### config.mk
export PLATFORM = ihp-sg13g2
export DESIGN_NAME = mux_scan_flat
export DESIGN_NICKNAME = d
export VERILOG_FILES = /design/src/rtl/mux_scan_if.sv /design/src/rtl/mux_scan.sv /design/src/flat_wrapper.sv
export SDC_FILE = /design/constraint.sdc
export NUM_CORES = 1
export LEC_CHECK = 0
export BUFFER_PORTS_ARGS = -buffer_cell sg13g2_buf_2
export CORE_MARGIN = 20
export CORE_UTILIZATION = 60
export CTS_CLUSTER_DIAMETER = 200
export CTS_CLUSTER_SIZE = 4
export DETAILED_ROUTE_END_ITERATION = 7
export PLACE_DENSITY = 0.84
export SKIP_LAST_GASP = 1
export SYNTH_ARGS = -nofsm -noshare
export SYNTH_HDL_FRONTEND = slang
export SYNTH_SLANG_ARGS = --single-unit
### constraint.sdc
create_clock -name clock -period 4.71 [get_ports clock]
set_input_delay 0.2355 -clock clock [delete_from_list [all_inputs] [get_ports clock]]
set_output_delay 0.2355 -clock clock [all_outputs]
set_load 0.02 [all_outputs]
### src/rtl/mux_scan_if.sv
// Bus bundle for mux_scan: channel data, select/mode/hold controls and registered outputs.
// chan_mask exists only when MUX_SCAN_MASK_EN is defined.
interface mux_scan_if #(
  parameter int WIDTH    = 4,
  parameter int CHANNELS = 4
);
  localparam int SELW = $clog2(CHANNELS);

  logic [CHANNELS*WIDTH-1:0] data_in;
  logic [SELW-1:0]           sel;
  logic                      mode;
  logic                      hold;
`ifdef MUX_SCAN_MASK_EN
  logic [CHANNELS-1:0]       chan_mask;
`endif
  logic [WIDTH-1:0]          data_out;
  logic [SELW-1:0]           chan;
  logic                      step;
  logic                      sel_err;

  modport master (
`ifdef MUX_SCAN_MASK_EN
    output chan_mask,
`endif
    output data_in, sel, mode, hold,
    input  data_out, chan, step, sel_err
  );

  modport slave (
`ifdef MUX_SCAN_MASK_EN
    input  chan_mask,
`endif
    input  data_in, sel, mode, hold,
    output data_out, chan, step, sel_err
  );
endinterface

### src/rtl/mux_scan.sv
// Registered N-channel multiplexer with manual select and round-robin dwell scan.
// Optional MUX_SCAN_MASK_EN adds a per-channel enable mask honoured by both modes.
module mux_scan #(
  parameter int WIDTH    = 4,
  parameter int CHANNELS = 4,
  parameter int DWELL    = 25_000_000
) (
  input  logic       clock,
  input  logic       resetn,
  mux_scan_if.slave  bus
);
  localparam int SELW = $clog2(CHANNELS);
  localparam int CNTW = (DWELL > 1) ? $clog2(DWELL) : 1;
  localparam logic [CNTW-1:0] CNT_LAST = CNTW'(DWELL - 1);

  logic [SELW-1:0]     chan_q, chan_d;
  logic [CNTW-1:0]     cnt_q, cnt_d;
  logic [WIDTH-1:0]    data_out_q, data_out_d;
  logic                step_q, step_d;
  logic                sel_err_q, sel_err_d;
  logic [CHANNELS-1:0] en;

`ifdef MUX_SCAN_MASK_EN
  assign en = bus.chan_mask;
`else
  assign en = '1;
`endif

  function automatic logic [WIDTH-1:0] pick(input logic [CHANNELS*WIDTH-1:0] d,
                                            input logic [SELW-1:0] k);
    logic [WIDTH-1:0] r;
    r = '0;
    for (int i = 0; i < CHANNELS; i++)
      if (k == SELW'(i)) r = d[i*WIDTH +: WIDTH];
    return r;
  endfunction

  // Out-of-range and masked selects are both rejected.
  function automatic logic sel_valid(input logic [SELW-1:0] s,
                                     input logic [CHANNELS-1:0] m);
    logic v;
    v = 1'b0;
    for (int i = 0; i < CHANNELS; i++)
      if (s == SELW'(i) && m[i]) v = 1'b1;
    return v;
  endfunction

  // Descending scan so the nearest enabled successor wins; no candidate means stay.
  function automatic logic [SELW-1:0] next_chan(input logic [SELW-1:0] c,
                                                input logic [CHANNELS-1:0] m);
    logic [SELW-1:0] r;
    r = c;
    for (int i = CHANNELS - 1; i >= 1; i--) begin
      automatic int j = (int'(c) + i) % CHANNELS;
      if (m[j]) r = SELW'(j);
    end
    return r;
  endfunction

  always_comb begin
    chan_d     = chan_q;
    cnt_d      = cnt_q;
    data_out_d = data_out_q;
    sel_err_d  = sel_err_q;
    step_d     = 1'b0;
    if (!bus.hold) begin
      if (!bus.mode) begin
        cnt_d = '0;
        if (sel_valid(bus.sel, en)) begin
          chan_d    = bus.sel;
          sel_err_d = 1'b0;
        end else begin
          sel_err_d = 1'b1;
        end
      end else begin
        sel_err_d = 1'b0;
        if (cnt_q == CNT_LAST) begin
          cnt_d  = '0;
          chan_d = next_chan(chan_q, en);
        end else begin
          cnt_d = cnt_q + CNTW'(1);
        end
      end
      data_out_d = pick(bus.data_in, chan_d);
      step_d     = (chan_d != chan_q);
    end
  end

  always_ff @(posedge clock or negedge resetn) begin
    if (!resetn) begin
      chan_q     <= '0;
      cnt_q      <= '0;
      data_out_q <= '0;
      step_q     <= 1'b0;
      sel_err_q  <= 1'b0;
    end else begin
      chan_q     <= chan_d;
      cnt_q      <= cnt_d;
      data_out_q <= data_out_d;
      step_q     <= step_d;
      sel_err_q  <= sel_err_d;
    end
  end

  assign bus.data_out = data_out_q;
  assign bus.chan     = chan_q;
  assign bus.step     = step_q;
  assign bus.sel_err  = sel_err_q;
endmodule

### src/flat_wrapper.sv
// flat-port wrapper written by rule: the top's interface ports become plain ports
module mux_scan_flat 
#(
  parameter int WIDTH    = 4,
  parameter int CHANNELS = 4,
  parameter int DWELL    = 25_000_000
)
  (clock, resetn, bus_data_in, bus_sel, bus_mode, bus_hold, bus_data_out, bus_chan, bus_step, bus_sel_err);
  mux_scan_if #(.WIDTH(WIDTH), .CHANNELS(CHANNELS)) bus_i ();
  input  logic clock;
  input  logic resetn;
  input wire logic [$bits(bus_i.data_in)-1:0] bus_data_in;
  input wire logic [$bits(bus_i.sel)-1:0] bus_sel;
  input wire logic [$bits(bus_i.mode)-1:0] bus_mode;
  input wire logic [$bits(bus_i.hold)-1:0] bus_hold;
  output wire logic [$bits(bus_i.data_out)-1:0] bus_data_out;
  output wire logic [$bits(bus_i.chan)-1:0] bus_chan;
  output wire logic [$bits(bus_i.step)-1:0] bus_step;
  output wire logic [$bits(bus_i.sel_err)-1:0] bus_sel_err;
  assign bus_i.data_in = bus_data_in;
  assign bus_i.sel = bus_sel;
  assign bus_i.mode = bus_mode;
  assign bus_i.hold = bus_hold;
  assign bus_data_out = bus_i.data_out;
  assign bus_chan = bus_i.chan;
  assign bus_step = bus_i.step;
  assign bus_sel_err = bus_i.sel_err;
  mux_scan #(.WIDTH(WIDTH), .CHANNELS(CHANNELS), .DWELL(DWELL)) u_core (.clock(clock), .resetn(resetn), .bus(bus_i));
endmodule
==> results_dict.tcl, run 1 <==
set metrics [dict create \
    rsz0062_at_grt "no" \
    core-area_mm2 0.00555 \
    whs_ps 219 \
    crit_start "u_core.cnt_q[0]" \
    rows 19 \
    synth_compound_area_frac 0.189 \
    dieArea_mm2 0.0139 \
    p_switching_mw 0.117 \
    max_freq_ghz 0.546 \
    pwr-share-seq 0.660 \
    setup_slack_ps 2880 \
    hp-class "input pin to asynchronous set/reset pin" \
    setup_tns_ps 0 \
    status "completed" \
    cts.sinks 32 \
    grt_max_degree 9 \
    wl_metal2_mm 3.79 \
    cts_root_buf "buf_4" \
    synth-simple-area-share 0.267 \
    grt_pass1_wl_mm 11.4 \
    h-tree-depth 3 \
    pwr-share-comb 0.120 \
    crit_family "simple AND/OR/NAND/NOR gates" \
    initial_core_util 0.653 \
    finalSetupViolCount 0 \
    place.gp.congestion 0.512 \
    grt_pass1_vias 1918 \
    metal4_length_um 251 \
    metal3_wirelength_mm 3.05 \
    drt_iter0_drc 114 \
    p_int_mw 0.487 \
    place_ws_ps 2880 \
    wl_per_cell_um 24.4 \
    crit_fanout 6 \
    fin_crit_sh 0.389 \
    r2r_end "u_core.cnt_q[22]" \
    syn_area_mm2 0.00362 \
    power_frac_clock 0.221 \
    crit_slowest_cell "nand4_1" \
    p_per_area_mw_per_mm2 150 \
    crit_path_end "u_core.cnt_q[22]" \
    sw_frac_of_total 0.194 \
    cts_buffers 9 \
    finClkSkew_ps 7.89 \
    gr-total-overflow 0 \
    r2r_start "u_core.cnt_q[0]" \
    worst-path-buf-inv 0 \
    final_cell_mix "37 x nand2_1, 36 x o21ai_1, 32 x dfrbpq_1" \
    layout-drive-gt1-share 0.151 \
    die_width_um 118 \
    antenna_left 0 \
    crit_cells 7 \
    final_common_cell "nand2_1" \
    syn_inst 249 \
    cts_buffer_depth 2 \
    synth_xor_area_frac 0.0160 \
    hold_viol_final 0 \
    gr-usage-all-layers 0.0725 \
    ctsResizeCount 0 \
    placed_cell_area_mm2 0.00389 \
    startpoint_type "register" \
    rr_worst_depth 7 \
    path_class "register to register" \
    layout.nets 315 \
    ir_worst_vdd_uv 1150 \
    placed_cells 282 \
    place_hpwl_mm 5.49 \
    r2r_setup_slack_ps 2880 \
    cp_data_required_time_ps 4820 \
    fanout_violations 0 \
    port_buffers 28 \
    synth_comb_area_leader "simple AND/OR/NAND/NOR gates" \
    cts_hold_buf 0 \
    num_vias 1935 \
    yosysSeqAreaShare 0.433 \
    synth.distinct_cells 32 \
    post-cts-setup-buffers 0 \
    cts_tree "done" \
    crit_path_end_kind "register" \
    synth_seq_cells 32 \
    min_period_ps 1830 \
    drv_cap 0 \
    antenna_found_initial 0 \
    tapCellCount 0 \
    synth.area.mux_share 0.0361 \
    drt_first_pass_iters 4 \
    fin_cells 291 \
    die_h_um 118 \
    slew_headroom 0.836 \
    worstPathArrival_ps 1940 \
    yosys_warnings 1 \
    n_antenna_cell 0 \
    via_per_inst 6.65 \
    report.final.slew_viol_count 0 \
    num_io_pins 30 \
    final_cell_area_mm2 0.00402 \
    leakagePower_nw 116 \
    cts.clk_slew.worst_paths_ps 40 \
    crit_chain "nand4_1 > nor4_2 > nand4_1 > nor3_1 > a21oi_1 > o21ai_1 > o21ai_1" \
    worst_slew_pin_slew_ps 411 \
    clock_latency_ps 230 \
    max_stage_delay_ps 350 \
    syn_area_per_cell_um2 14.6 \
    ys.flop_type "dfrbpq_1" \
    routed_wirelength_mm 7.10 \
    syn_nets 271 \
    syn2layout_area_growth_pct 10.9 \
    route.detailed.drc 0 \
]
[synth_stat cells (4+ instances only)]
library cell | instances | area share
nand2_1 | 37 | 0.074
a21oi_1 | 17 | 0.043
mux2_1 | 5 | 0.025
and2_1 | 4 | 0.010
a21o_1 | 7 | 0.025
inv_1 | 16 | 0.024
a221oi_1 | 5 | 0.020
o21ai_1 | 36 | 0.090
nand3_1 | 15 | 0.038
nor3_1 | 9 | 0.023
nand4_1 | 14 | 0.042
buf_1 | 7 | 0.014
dfrbpq_1 | 32 | 0.43
nor2_1 | 13 | 0.026
a22oi_1 | 4 | 0.012
[worst reg2reg max path, stage delays in order (launching register included)]
cell      delay [ps]
dfrbpq_1         240
nand4_1          350
nor4_2           340
nand4_1          250
nor3_1           260
a21oi_1          120
o21ai_1          100
o21ai_1           50
[power by group through the flow]
stage               registers, mW  clock network [mW]  logic, mW
floorplan                   0.404                   0     0.0400
global placement            0.401                   0     0.0691
detailed placement          0.402                   0     0.0719
CTS                         0.398               0.135     0.0723
global route                0.399               0.147     0.0794
finish                      0.398               0.133     0.0722
[flip-flops by register name (all words and copies together) (netlist names)]
name / count
u_core.bus.chan: 2
u_core.bus.step: 1
u_core.bus.data_out: 4
u_core.cnt_q: 25
[metal layers]
metal / up-vias / GRT usage / part of all wire
Metal1: 1003 / - / -
Metal2: 881 / 0.190 / 0.53
Metal3: 51 / 0.109 / 0.43
Metal4: 0 / 0.00171 / 0.035
Metal5: - / 0 / 0
[cells by family (layout without fill, tap and decap cells)]
family	count (synthesis)	after routing
muxes	7	7
buffers and inverters	29	71
xor gates and xnor gates	4	4
and+or+nand+nor	107	107
other	1	1
DFF	32	32
AOI/OAI and AO/OA	69	69
[worst min path at each step]
stage / startpoint / end / slack (ps) / cells past startpoint
after global routing: resetn / u_core.cnt_q[19] / 200 / 1
after global placement: u_core.bus.data_out[0] / u_core.bus.data_out[0] / 280 / 2
after detailed placement: u_core.bus.data_out[3] / u_core.bus.data_out[3] / 290 / 2
final: resetn / u_core.cnt_q[19] / 220 / 1
after CTS: resetn / u_core.cnt_q[19] / 210 / 1
after floorplan: u_core.cnt_q[20] / u_core.cnt_q[20] / 270 / 1
[final cells by class]
| cell class | count | area [um^2] |
|---|---|---|
| clock buffers | 9 | 131 |
| fillers | 258 | 1530 |
| inverters | 17 | 94.3 |
| multi-input cells | 187 | 1840 |
| flip-flops and latches | 32 | 1570 |
| tie cells | 1 | 7.26 |
| repair buffers | 45 | 377 |
[through the flow]
step	utilization	power, mW
3_3_place_gp	0.701	0.470
3_5_place_dp	0.701	0.474
2_1_floorplan	-	0.444
6_report	0.724	0.604
5_1_grt	0.724	0.626
4_1_cts	0.724	0.606
No activity file was read; power rests on OpenSTA's default activity.
==> inputs of run 2 (changes only) <==
- CORE_UTILIZATION: 60 -> 58
- PLACE_DENSITY: 0.84 -> 0.82
- clock period: 4.71 -> 1.7 ns (I/O delays scaled with it)
==> results_dict.tcl, run 2 (synthesized netlist as in run 1, its figures left out) <==
set metrics [dict create \
    status "completed" \
    route.detailed.drc 0 \
    port_buffers 28 \
    hold_viol_final 0 \
    placed_cell_area_mm2 0.00396 \
    dieArea_mm2 0.0142 \
    num_io_pins 30 \
    ir_worst_vdd_uv 5060 \
    crit_chain "nand3_1 > or4_2 > or3_1 > a221oi_1 > buf_2 > mux2_1 > a221oi_1 > a21oi_1" \
    slew_headroom 0.869 \
    finalSetupViolCount 0 \
    antenna_left 0 \
    p_int_mw 1.35 \
    n_antenna_cell 0 \
    total_power_mw 1.66 \
    largest_reg_flops 25 \
    cts_buffer_depth 2 \
    antenna_found_initial 0 \
    p_per_area_mw_per_mm2 403 \
    p_switching_mw 0.305 \
    grt_max_degree 9 \
    num_vias 1997 \
    cts_root_buf "buf_4" \
    core-area_mm2 0.00595 \
    via_per_inst 6.61 \
    layout.nets 326 \
    cp_data_required_time_ps 1790 \
    crit_path_end "u_core.bus.data_out[0]" \
    leakagePower_nw 137 \
    cts.sinks 32 \
    crit_family "simple AND/OR/NAND/NOR gates" \
    pwr-share-seq 0.666 \
    max_stage_delay_ps 280 \
    cts.clk_slew.worst_paths_ps 40 \
    r2r_setup_slack_ps 90 \
    regMostFlops "u_core.cnt_q" \
    layout-drive-gt1-share 0.166 \
    rows 20 \
    path_class "register to register" \
    place_hpwl_mm 5.35 \
    metal4_length_um 348 \
    grt_pass1_wl_mm 11.2 \
    min_period_ps 1610 \
    gr-total-overflow 0 \
    max_freq_ghz 0.620 \
    report.final.slew_viol_count 0 \
    wl_metal2_mm 3.56 \
    worst_slew_pin_slew_ps 329 \
    final_cell_mix "37 x nand2_1, 36 x o21ai_1, 30 x buf_2" \
    path_common_cell "a221oi_1" \
    crit_slowest_cell "or4_2" \
    sw_frac_of_total 0.184 \
    finClkSkew_ps 4.40 \
    cts_hold_buf 0 \
    pwr-share-comb 0.119 \
    crit_path_end_kind "register" \
    crit_cells 8 \
    h-tree-depth 3 \
    r2r_start "u_core.cnt_q[0]" \
    whs_ps 81.3 \
    drt_iter0_drc 114 \
    fanout_violations 0 \
    r2r_end "u_core.bus.data_out[0]" \
    fin_crit_sh 0.949 \
    rr_worst_depth 8 \
    hp-class "input pin to register" \
    die_width_um 119 \
    crit_fanout 6 \
    startpoint_type "register" \
    gr-usage-all-layers 0.0700 \
    cts_tree "done" \
    power_frac_clock 0.215 \
    worst-path-buf-inv 1 \
    wl_per_cell_um 22.7 \
    fillers 283 \
    routed_wirelength_mm 6.84 \
    rsz0062_at_grt "no" \
    initial_core_util 0.609 \
    metal3_wirelength_mm 2.94 \
    worstPathArrival_ps 1700 \
    die_h_um 119 \
    drv_cap 0 \
    fin_util 0.692 \
    grt_pass1_vias 1953 \
    drt_first_pass_iters 4 \
    place.gp.congestion 0.499 \
    syn2layout_area_growth_pct 13.7 \
    setup_tns_ps 0 \
    clock_latency_ps 220 \
    crit_start "u_core.cnt_q[0]" \
    cts_buffers 9 \
    final_cell_area_mm2 0.00412 \
    tapCellCount 0 \
    final_common_cell "nand2_1" \
]
run 2: cell count changes in the layout (fill, tap and decap cells not counted), sizes merged:
cell / change
buf: +11
run 2: power groups by stage:
stage / Combinational, mW / Sequential [mW] / Clock (mW)
floorplan: 0.111 / 1.12 / 0
global placement: 0.195 / 1.11 / 0
detailed placement: 0.197 / 1.11 / 0
CTS: 0.198 / 1.10 / 0.367
global route: 0.219 / 1.11 / 0.395
finish: 0.198 / 1.10 / 0.356
run 2: layout make-up:
cell class,count,area (um^2),share of cell area
repair buffers,56,461,0.112
multi-input cells,187,1850,0.450
tie cells,1,7.26,0.00176
inverters,17,94.3,0.0229
clock buffers,9,131,0.0317
flip-flops and latches,32,1570,0.382
run 2: routing by layer:
metal | share of wire | up-vias | track usage
Metal5 | 0 | - | 0
Metal4 | 0.051 | 0 | 0
Metal3 | 0.43 | 67 | 0.107
Metal2 | 0.52 | 907 | 0.184
Metal1 | - | 1023 | -
run 2: worst min path at each step:
stage | startpoint | to | cells after the start
after floorplan | resetn | u_core.bus.chan[0] | 0
after global placement | u_core.bus.data_out[3] | u_core.bus.data_out[3] | 2
after detailed placement | u_core.bus.data_out[0] | u_core.bus.data_out[0] | 2
after CTS | bus_data_in[1] | u_core.bus.data_out[1] | 3
after global routing | resetn | u_core.cnt_q[0] | 1
final | bus_data_in[1] | u_core.bus.data_out[1] | 3
run 2: worst min-delay path, cell delays in order:
cell	delay, ps
buf_2	50
a221oi_1	60
a21oi_1	40
run 2: repair_timing:
| action | 4_1_cts | 5_1_grt |
|---|---|---|
| gates resized for setup | 0 | 5 |
| setup buffers | 0 | 2 |
| endpoints found under the setup margin | 0 | 8 |
run 2: per-stage QoR:
| stage | std cells | worst slack [ps] |
|---|---|---|
| finish | 302 | 87.0 |
| global route | 302 | 7.20 |
| CTS | 300 | 24.5 |
| detailed placement | 291 | 61.6 |
| global placement | 291 | 101 |
| floorplan | 249 | 33.6 |
